### src/rtl/ram_port_arbiter.sv
// Round-robin arbiter sharing one data RAM between two requesters, with registered RAM drive
// and tagged read-data return. Optional owner lock is compiled in with RAM_ARB_LOCK_EN.
module ram_port_arbiter #(
    parameter int AW     = 8,
    parameter int DW     = 32,
    parameter int RD_LAT = 1
) (
    input  logic          clk,
    input  logic          rst_n,
    input  logic          req0,
    input  logic          we0,
    input  logic [AW-1:0] addr0,
    input  logic [DW-1:0] wdata0,
    output logic          gnt0,
    output logic          rvalid0,
    input  logic          req1,
    input  logic          we1,
    input  logic [AW-1:0] addr1,
    input  logic [DW-1:0] wdata1,
    output logic          gnt1,
    output logic          rvalid1,
`ifdef RAM_ARB_LOCK_EN
    input  logic          lock0,
    input  logic          lock1,
`endif
    output logic [DW-1:0] rdata,
    output logic [AW-1:0] ram_raddr,
    output logic [AW-1:0] ram_waddr,
    output logic          ram_wen,
    output logic [DW-1:0] ram_wdata,
    input  logic [DW-1:0] ram_out
);

    logic          r_ptr;
    logic [AW-1:0] r_raddr;
    logic [AW-1:0] r_waddr;
    logic          r_wen;
    logic [DW-1:0] r_wdata;
    logic [DW-1:0] r_rdata;
    logic [RD_LAT:0] r_tag_vld;
    logic [RD_LAT:0] r_tag_id;

    logic          w_hold0;
    logic          w_hold1;
    logic          w_gnt0;
    logic          w_gnt1;
    logic          w_go;
    logic          w_sel;
    logic          w_we;
    logic [AW-1:0] w_addr;
    logic [DW-1:0] w_wdata;

    // The owner is the last-granted requester; holding req&lock keeps it granted.
`ifdef RAM_ARB_LOCK_EN
    assign w_hold0 = ~r_ptr & req0 & lock0;
    assign w_hold1 =  r_ptr & req1 & lock1;
`else
    assign w_hold0 = 1'b0;
    assign w_hold1 = 1'b0;
`endif

    assign w_gnt0  = w_hold0 | (~w_hold1 & req0 & (~req1 | r_ptr));
    assign w_gnt1  = ~w_gnt0 & req1;
    assign w_go    = w_gnt0 | w_gnt1;
    assign w_sel   = w_gnt1;
    assign w_we    = w_sel ? we1    : we0;
    assign w_addr  = w_sel ? addr1  : addr0;
    assign w_wdata = w_sel ? wdata1 : wdata0;

    // NOTE: all state below uses non-blocking assignments so every register samples pre-edge values.
    always_ff @(posedge clk or negedge rst_n) begin
        if (!rst_n) begin
            r_ptr     <= 1'b1;
            r_raddr   <= '0;
            r_waddr   <= '0;
            r_wen     <= 1'b0;
            r_wdata   <= '0;
            r_rdata   <= '0;
            r_tag_vld <= '0;
            r_tag_id  <= '0;
        end else begin
            if (w_go) r_ptr <= w_sel;
            r_wen <= w_go & w_we;
            if (w_go & w_we) begin
                r_waddr <= w_addr;
                r_wdata <= w_wdata;
            end
            if (w_go & ~w_we) r_raddr <= w_addr;
            // Tag rides alongside the read; its last stage is the rvalid output stage.
            r_tag_vld <= {r_tag_vld[RD_LAT-1:0], w_go & ~w_we};
            r_tag_id  <= {r_tag_id[RD_LAT-1:0], w_sel};
            if (r_tag_vld[RD_LAT-1]) r_rdata <= ram_out;
        end
    end

    assign gnt0      = w_gnt0;
    assign gnt1      = w_gnt1;
    assign rvalid0   = r_tag_vld[RD_LAT] & ~r_tag_id[RD_LAT];
    assign rvalid1   = r_tag_vld[RD_LAT] &  r_tag_id[RD_LAT];
    assign rdata     = r_rdata;
    assign ram_raddr = r_raddr;
    assign ram_waddr = r_waddr;
    assign ram_wen   = r_wen;
    assign ram_wdata = r_wdata;

endmodule

### config.mk
export PLATFORM = asap7
export DESIGN_NAME = ram_port_arbiter
export DESIGN_NICKNAME = d
export VERILOG_FILES = /design/src/rtl/ram_port_arbiter.sv
export SDC_FILE = /design/constraint.sdc
export NUM_CORES = 1
export LEC_CHECK = 0
export ABC_CLOCK_PERIOD_IN_PS = 205
export BUFFER_PORTS_ARGS = -buffer_cell BUFx4_ASAP7_75t_R
export CAP_MARGIN = 15
export CORE_MARGIN = 2.5
export CORE_UTILIZATION = 45
export CORNER = TC
export DETAILED_ROUTE_END_ITERATION = 7
export PLACE_DENSITY_LB_ADDON = 0.1
export SETUP_SLACK_MARGIN = 30.0
export SYNTH_ARGS = -nofsm -noshare
export SYNTH_HDL_FRONTEND = slang
export SYNTH_SLANG_ARGS = --single-unit
### constraint.sdc
# times in ps, capacitances in fF
create_clock -name clk -period 205 [get_ports clk]
set_clock_uncertainty 20 [all_clocks]
set_input_delay 20.5 -clock clk [delete_from_list [all_inputs] [get_ports clk]]
set_output_delay 20.5 -clock clk [all_outputs]
set_load 2 [all_outputs]
==> metrics.txt, run 1 <==
crit share post-route 130%; GRT Total Usage 10.3%; Worst Setup End Kind register; first-pass GRT wire length 3.65 mm; worst-margin pin slew 158 ps; CTS buffer count 9; full die area 288 sq um; Worst EP required 234 ps; largest net degree at the start of global routing 38; static leakage power 0.102 uW; post-synthesis compound-gate area fraction 25.3%; row count 43; crit path buf inv count 3; final worst slack -62.3 ps; slew margin rel. 50.6%; syn avg cell area 0.138 sq um; Hold Vio Cnt, Final 0; sw frac 32.5%; PortBufs 202; worst path cell trace BUFx3 > BUFx6f > OA211x2 > NOR2x2 > BUFx6f > OA21x2; Die Y 17.0 um; post-DR vias/cell 6.53; Post-Synthesis Cells 469; adder-cell area share of the yosys netlist 0%; min Tclk post-route 267 ps; max frequency 3740 MHz; XOR/XNOR share of the synthesized area 0%; WL final 2.68 mm; CTS tree done; most used cell, CP BUFx6f; n_diodes 0; CTS sink cnt 86; P_sw 619 uW; crit-path leading delay family buffers and inverters; Detail Route Antenna Nets 0; outcome complete, but fails checks; Crit Path Category register to register; share of post-route cells with drive strength above 1 65.9%; placed inst area 91.6 sq um; H-Tree Depth 3; Post-Syn Area 64.5 sq um; Max rail drop VDD 0.00754 V; Worst-path clk slew 29 ps; Routed WL per cell 2.41 um; dpl hpwl 1.55 mm; global route overflow 0; router iterations before antenna repair 4; Final setup viols 97; area grow syn2layout 83.9%; Clock Latency Late Sink 65 ps; failing checks negative setup slack; CTS Buffer Depth 2; DRC 0; most frequent cells in the layout 184 x BUFx2, 127 x BUFx4, 86 x DFFASRHQNx1, 86 x TIEHIx1, 75 x BUFx3; internal cell power 1280 uW; design area 119 sq um; Yosys cell types 18; Hold Crit Class input port to asynchronous set/reset pin; largest family of logic cells by synthesized area compound AO/OA/AOI/OAI gates; vias in the first global route 6549; max cap viols 0; GP Congestion 0.561; max incr delay on CP 68 ps; drt initial violations 130; slowest CP cell DFFASRHQNx1; die width 17.0 um; CORE AREA 139 sq um; Syn. warnings 1; pins over their slew limit 0; # IOs 203; sequential fraction of design power 31.4%; post-synthesis simple-gate area fraction 12.4%; starting density of the core 46.6%; Final nets 1137; Yosys reg bits 86; most common cell after layout, fill and taps aside BUFx2; Util after Layout 85.7%; Setup TNS -3025 ps; total number of vias 7242; crit start category register; Power Dens Cells 16000 nW/um^2; Comb pwr share 52.2%; crit-path max FO 20; Seq/Total Area, Yosys 50.5%; Worst EP arrival 296 ps; unrepaired setup endpoints after global routing yes; clock share of power 16.3%; clk root buf BUFx4
[cell usage after synthesis]
master | number | share of area [%]
INVx1 | 90 | 6.1
DFFASRHQNx1 | 86 | 51
AO21x1 | 72 | 9.8
OA21x2 | 49 | 7.7
OR3x1 | 48 | 6.5
OA211x2 | 42 | 7.6
AND2x2 | 34 | 4.6
BUFx2 | 23 | 2.6
BUFx6f | 10 | 2.3
BUFx3 | 5 | 0.68
NAND2x1 | 2 | 0.27
NOR2x2 | 2 | 0.45
AND3x1 | 1 | 0.14
AND3x4 | 1 | 0.32
INVx2 | 1 | 0.090
NOR2x1 | 1 | 0.14
OAI21x1 | 1 | 0.18
TIEHIx1 | 1 | 0.068
[power groups by stage]
| stage | combinational (uW) | sequential, uW | clock (uW) |
|---|---|---|---|
| after floorplan | 418 | 595 | 0 |
| after detailed placement | 702 | 598 | 0 |
| after global placement | 696 | 597 | 0 |
| after global routing | 1030 | 601 | 323 |
| after CTS | 890 | 587 | 307 |
| final | 992 | 598 | 311 |
[state kept, by name, summed over array words and instances (netlist names)]
register,flops
ram_wdata,32
rdata,32
ram_raddr,8
ram_waddr,8
r_tag_id,2
r_tag_vld,2
r_ptr,1
ram_wen,1
[metrics by stage]
step,instances,total power [uW],hold WS (ps),setup slack (ps)
finish,1109,1900,4.07,-62.3
global route,1109,1950,0.212,-67.8
CTS,1071,1780,0.0494,-60.6
detailed placement,835,1300,19.5,-42.2
global placement,835,1290,21.5,-38.6
floorplan,554,1010,-26.2,-29.1
[cell type report]
cell class | instances | area (sq um)
flip-flops and latches | 86 | 32.6
inverters | 91 | 4.64
multi-input cells | 255 | 25.2
repair buffers | 490 | 48.3
well taps | 86 | 2.51
tie cells | 86 | 3.76
fillers | 543 | 19.8
clock inverters | 4 | 0.350
clock buffers | 11 | 1.33
[layer usage]
layer / vias up / track usage [%] / routed length (um)
M7: - / 0 / 0
M6: 0 / 0 / 0
M5: 0 / 5.26 / 200
M4: 130 / 5.22 / 437
M3: 715 / 20.9 / 1280
M2: 3844 / 18.9 / 753
M1: 2553 / - / -
[worst register-to-register path, stage delays in order, from the launching register on]
cell and delay (ps):
DFFASRHQNx1 68, BUFx3 29, BUFx6f 18, OA211x2 40, NOR2x2 19, BUFx6f 28, OA21x2 30
[logic make-up after synthesis]
logic type      after synthesis
simple gates                 89
flops                        86
buf+inv                     129
other cells                   1
compound gates              164
[final timing paths]
path / from / endpoint / slack, ps / cells after the start
setup / recovery: r_ptr / ram_wdata[17] / -62 / 6
hold / removal: rst_n / rdata[3] / 4 / 5
setup reg to reg: r_ptr / ram_wdata[17] / -62 / 6
hold reg to reg: r_tag_id[0] / r_tag_id[1] / 25 / 1
max in group asynchronous: rst_n / r_ptr / 53 / 5
min in group clk: addr0[6] / ram_waddr[6] / 5 / 4
[repair_timing]
action,CTS,global route
resized for setup,157,53
hold buffers,179,4
setup endpoints to repair,170,169
cloned,10,0
hold endpoints to repair,148,7
pin swaps,8,7
setup buffers,32,34
Power figures use the tool's default switching activity.
==> run 2: changes to the inputs <==
--- a/config.mk
+++ b/config.mk
@@ -5,11 +5,12 @@
 export SDC_FILE = /design/constraint.sdc
 export NUM_CORES = 1
 export LEC_CHECK = 0
+export ABC_AREA = 1
 export ABC_CLOCK_PERIOD_IN_PS = 205
 export BUFFER_PORTS_ARGS = -buffer_cell BUFx4_ASAP7_75t_R
 export CAP_MARGIN = 15
 export CORE_MARGIN = 2.5
-export CORE_UTILIZATION = 45
+export CORE_UTILIZATION = 46
 export CORNER = TC
 export DETAILED_ROUTE_END_ITERATION = 7
 export PLACE_DENSITY_LB_ADDON = 0.1
==> metrics.txt, run 2 <==
Layout Cells excl Fill 1322 (+19%); worst-margin pin slew 74.3 ps (-83.7 ps); Clock Latency Late Sink 66 ps (about the same); predominant post-synthesis flop cell DFFASRHQNx1; PortBufs 202 (unchanged); largest family of logic cells by synthesized area simple AND/OR/NAND/NOR gates; design area 139 sq um (+17%); top-area cell type share of the netlist area 46.6% (-3.9 points); Worst EP required 232 ps (-3 ps); post-synthesis simple-gate area fraction 22.1% (+9.7 points); syn avg cell area 0.127 sq um (-7.4%); Die Y 17.3 um (+2.1%); Hold Crit Class input port to register; first-pass GRT wire length 4.03 mm (+10%); dpl hpwl 1.58 mm (+2.0%); post-synthesis compound-gate area fraction 19.6% (-5.7 points); n_diodes 0 (unchanged); Post-Synthesis Cells 549 (+17%); pre-CTS WS -50.8 ps (-8.56 ps); Seq/Total Area, Yosys 46.6% (-3.9 points); CTS sink cnt 86 (unchanged); clk root buf BUFx4; multi-input logic area 32.4 sq um (+28%); largest net degree at the start of global routing 55 (+45%); Max rail drop VDD 0.00494 V (-35%); die width 17.3 um (+2.1%); H-Tree Depth 3 (unchanged); Yosys cell types 14 (-4); Crit Path Category register to register; full die area 300 sq um (+4.3%); Final setup viols 118 (+22%); router iterations before antenna repair 4 (unchanged); vias in the first global route 7465 (+14%); area grow syn2layout 98.1%; fillers 311 (-43%); CTS tree done; placed inst area 99.6 sq um (+8.7%); pins over their slew limit 0 (unchanged); # IOs 203 (unchanged); Worst EP arrival 292 ps (-4 ps); top-count cell post-synth NAND2x1; Yosys reg bits 86 (unchanged); Power Dens Cells 13600 nW/um^2 (-15%); share of post-route cells with drive strength above 1 57.7% (-8.2 points); most common cell after layout, fill and taps aside BUFx2; GRT Total Usage 10.6% (+0.39 points); GP Congestion 0.549 (-2.1%); Final nets 1350 (+19%); XOR/XNOR share of the synthesized area 0% (unchanged); final worst slack -60.8 ps (+1.41 ps); Detail Route Antenna Nets 0 (unchanged); starting density of the core 48.0% (+1.5 points); Worst-path clk slew 24 ps (-5 ps); Reg area 32.6 sq um (unchanged); max frequency 3760 MHz (+0.53%); WL final 3.34 mm (+25%); outcome complete, but fails checks; crit-path max FO 10 (-50%); post-DR vias/cell 6.22 (-4.8%); Synth top cells by count 142 x NAND2x1, 128 x INVx1, 89 x OAI21x1; CTS Buffer Depth 2 (unchanged); failing checks negative setup slack; Post-Syn Area 70.0 sq um (+8.4%); largest area contributor in the netlist DFFASRHQNx1; min Tclk post-route 266 ps (-1.41 ps); asr flop ratio synth 100% (unchanged); Synth area leaders DFFASRHQNx1 47%, NAND2x1 18%, OAI21x1 15%; unrepaired setup endpoints after global routing yes; drt initial violations 190 (+46%); Syn. warnings 1 (unchanged); Hold Vio Cnt, Final 0 (unchanged); static leakage power 0.117 uW (+14%); total number of vias 8220 (+14%); crit start category register; global route overflow 0 (unchanged); row count 44 (+2.3%); slew margin rel. 76.8% (+26 points); crit share post-route 130% (-0.69 points); CORE AREA 146 sq um (+5.1%); most frequent cells in the layout 247 x BUFx2, 126 x BUFx4, 125 x BUFx3, 120 x NAND2x1, 102 x INVx1; Hold Slack 2.08 ps (-1.99 ps); CTS buffer count 9 (unchanged); adder-cell area share of the yosys netlist 0% (unchanged); Placed Instances 927 (+11%); Worst Setup End Kind register; Routed WL per cell 2.53 um (+4.8%); max cap viols 0 (unchanged); DRC 0 (unchanged)
## run 2: cells by family (layout without fill, tap and decap cells)
kind of cell	Yosys count	after routing
AOI/OAI and AO/OA	126	126
DFF	86	86
and+or+nand+nor	177	177
other	1	86
buffers and inverters	159	759
## run 2: report_power, final
group,leakage [uW],switching [uW],internal [uW],total [uW]
clock network,0.00187,170,130,300
logic,0.101,475,565,1040
registers,0.0144,48.4,496,545
total,0.117,693,1190,1880
## run 2: final timing paths
kind                              from             to  slack, ps  cells after the start
max                              r_ptr   ram_waddr[0]        -61                      7
min                         wdata0[15]  ram_wdata[15]          2                      6
max reg2reg                      r_ptr   ram_waddr[0]        -61                      7
min reg2reg                r_tag_id[0]    r_tag_id[1]         24                      1
max in group asynchronous        rst_n       rdata[4]         73                      6
min in group asynchronous        rst_n  ram_wdata[14]          5                      5
## run 2: through the flow
step	util (%)	power (uW)	TNS, ps
detailed placement	68.4	1180	-2306
finish	95.2	1880	-3092
global placement	68.4	1170	-2088
global route	95.2	1930	-3923
CTS	89.9	1740	-2352
floorplan	-	913	-2366
## run 2: area by class of cell
cell class / instances / share of cell area (%)
Sequential cell: 86 / 23.5
Timing Repair Buffer: 617 / 43.1
Multi-Input combinational cell: 303 / 23.3
Clock buffer: 12 / 1.04
Inverter: 129 / 4.36
Tap cell: 88 / 1.85
Clock inverter: 1 / 0.0526
Tie cell: 86 / 2.71
## run 2: layer usage
| metal | routed length, um | up-vias | GRT usage, % |
|---|---|---|---|
| M5 | 273 | 2 | 5.62 |
| M2 | 864 | 4308 | 17.8 |
| M4 | 467 | 175 | 5.31 |
| M3 | 1740 | 842 | 23.2 |
| M7 | 0 | - | 0 |
| M6 | 0 | 0 | 0 |
| M1 | - | 2893 | - |
## run 2: worst max-delay path: stages, from the launching register on
cell	delay, ps
DFFASRHQNx1	69
INVx2	14
AOI21x1	24
NAND2x1	23
NAND2x2	33
BUFx6f	32
OAI21x1	14
NAND2x1	17
## run 2: repair_timing
item / in CTS / in global routing
resized for setup: 194 / 37
endpoints found under the hold margin: 167 / 38
endpoints found under the setup margin: 164 / 169
setup buffers: 81 / 39
gates cloned: 13 / 2
pin swaps: 19 / 13
hold buffers: 208 / 39
==> run 3: changes to the inputs <==
--- a/config.mk
+++ b/config.mk
@@ -9,10 +9,12 @@
 export ABC_CLOCK_PERIOD_IN_PS = 205
 export BUFFER_PORTS_ARGS = -buffer_cell BUFx4_ASAP7_75t_R
 export CAP_MARGIN = 15
+export CORE_ASPECT_RATIO = 0.5
 export CORE_MARGIN = 2.5
 export CORE_UTILIZATION = 46
 export CORNER = TC
 export DETAILED_ROUTE_END_ITERATION = 7
+export GPL_TIMING_DRIVEN = 0
 export PLACE_DENSITY_LB_ADDON = 0.1
 export SETUP_SLACK_MARGIN = 30.0
 export SYNTH_ARGS = -nofsm -noshare
==> metrics.txt, run 3 (synthesis results as in run 2) <==
PortBufs 202 (unchanged); most frequent cells in the layout 264 x BUFx2, 126 x BUFx4, 120 x NAND2x1, 118 x BUFx3, 106 x INVx1; clk root buf BUFx4; total number of vias 8224 (+0.049%); CTS buffer count 9 (unchanged); static leakage power 0.114 uW (-2.8%); GRT Total Usage 10.0% (-0.60 points); vias in the first global route 7046 (-5.6%); router iterations before antenna repair 4 (unchanged); crit share post-route 132% (+2.0 points); min Tclk post-route 270 ps (+4.20 ps); CTS Buffer Depth 2 (unchanged); Clock Latency Late Sink 65 ps (about the same); Worst-path clk slew 26 ps (+2 ps); row count 31 (-30%); fillers 380 (+22%); most common cell after layout, fill and taps aside BUFx2; P_sw 702 uW (+1.3%); max frequency 3700 MHz (-1.6%); sw frac 38.0% (+1.2 points); Hold Vio Cnt, Final 3 (+3); GP Congestion 0.548 (-0.18%); final worst slack -65.0 ps (-4.20 ps); wl on M2 958 um (+11%); internal cell power 1140 uW (-3.9%); Hold Slack -19.0 ps (-21.1 ps); failing checks negative hold slack, negative setup slack; Worst EP arrival 297 ps (+5 ps); Comb pwr share 55.0% (-0.2 points); crit start category register; global route overflow 0 (unchanged); Final setup viols 139 (+18%); Hold Crit Class input port to register; starting density of the core 48.1% (about the same); Worst EP required 232 ps (about the same); pre-CTS WS -70.7 ps (-19.9 ps); M4 wire len 529 um (+13%); share of post-route cells with drive strength above 1 56.6% (-1.1 points); M3 wire length 1.63 mm (-5.9%); WL final 3.36 mm (+0.66%); full die area 308 sq um (+2.5%); max cap viols 0 (unchanged); DRC 0 (unchanged); pins over their slew limit 0 (unchanged); Routed WL per cell 2.59 um (+2.4%); Power Dens Cells 13600 nW/um^2 (-0.17%); Final nets 1351 (+0.074%); # IOs 203 (unchanged); sequential fraction of design power 29.4% (+0.5 points); CORE AREA 146 sq um (about the same); first-pass GRT wire length 3.93 mm (-2.6%); Worst Setup End Kind register; Die Y 13.7 um (-21%); crit-path max FO 8 (-2); n_diodes 0 (unchanged); clock share of power 15.5% (-0.4 points); dpl hpwl 1.56 mm (-1.3%); Tot Pwr 1850 uW (-2.0%); largest net degree at the start of global routing 48 (-13%); unrepaired setup endpoints after global routing yes; worst-margin pin slew 191 ps (+117 ps); Detail Route Antenna Nets 0 (unchanged); Max rail drop VDD 0.00519 V (+5.1%); outcome complete, but fails checks; Crit Path Category register to register; Setup TNS -3503 ps (-411 ps); post-DR vias/cell 6.33 (+1.7%); CTS tree done; H-Tree Depth 3 (unchanged); slew margin rel. 40.2% (-37 points); CTS sink cnt 86 (unchanged); area grow syn2layout 94.5%; drt initial violations 151 (-21%); die width 22.4 um (+29%)
## run 3: cell count changes in the layout (fill, tap and decap cells not counted), moves of 2 or more
| cell | before | now |
|---|---|---|
| BUFx2 | 247 | 264 |
| BUFx3 | 125 | 118 |
| BUFx4f | 56 | 61 |
| BUFx6f | 56 | 47 |
| BUFx8 | 3 | 0 |
| INVx1 | 102 | 106 |
| INVx2 | 26 | 23 |
| INVx5 | 0 | 2 |
| NOR2x1 | 3 | 14 |
| NOR2x2 | 32 | 21 |
## run 3: layout make-up
class | count | area [sq um] | area share [%]
Tie cell | 86 | 3.76 | 2.76
Tap cell | 62 | 1.81 | 1.33
Sequential cell | 86 | 32.6 | 24.0
Timing Repair Buffer | 588 | 54.2 | 39.9
Multi-Input combinational cell | 303 | 31.7 | 23.3
Inverter | 129 | 5.98 | 4.39
Clock buffer | 11 | 1.06 | 0.782
Buffer | 30 | 4.51 | 3.31
Clock inverter | 5 | 0.423 | 0.311
## run 3: power groups by stage
stage	sequential, uW	clock, uW	combinational (uW)
2_1_floorplan	550	0	363
3_3_place_gp	552	0	616
3_5_place_dp	554	0	621
4_1_cts	533	283	870
5_1_grt	547	298	1050
6_report	544	287	1020
## run 3: metrics by stage
step,cells,hold slack (ps),cell area [sq um],util [%]
after floorplan,634,-26.2,75.6,-
after global placement,898,26.9,98.0,67.4
after detailed placement,898,29.0,98.0,67.4
after CTS,1204,-21.4,126,86.4
after global routing,1300,-21.7,136,93.5
final,1300,-19.0,136,93.5
## run 3: worst max-delay path: stages, from the launching register on
cell         delay [ps]
DFFASRHQNx1          71
OAI21x1              25
BUFx6f               25
NAND2x2              11
NAND2x1              51
OAI21x1              23
NAND2x1              21
## run 3: what timing repair did
| item | in CTS | in global routing |
|---|---|---|
| cloned | 8 | 5 |
| hold buffers | 201 | 56 |
| endpoints found under the setup margin | 166 | 182 |
| resized for setup | 156 | 67 |
| endpoints found under the hold margin | 168 | 48 |
| setup buffers | 81 | 35 |
| pin swaps | 9 | 5 |
## run 3: path summary, 6_finish.rpt
path / depth (start not counted) / to / start / slack [ps]
worst min register to register: 1 / r_tag_id[1] / r_tag_id[0] / 29
max in group asynchronous: 7 / ram_wdata[21] / rst_n / 41
worst min-delay path: 3 / r_tag_id[0] / req0 / -19
worst max register to register: 6 / ram_raddr[4] / r_ptr / -65
worst max-delay path: 6 / ram_raddr[4] / r_ptr / -65
min in group asynchronous: 6 / r_ptr / rst_n / 17
## run 3: routing by layer
metal  track usage (%)  part of all wire [%]  vias up
M6                   0                 0.059        4
M5                3.97                   6.9        4
M1                   -                     -     2898
M7                   0                  0.21        -
M4                5.23                    16      209
M2                19.2                    28     4229
M3                20.6                    49      880
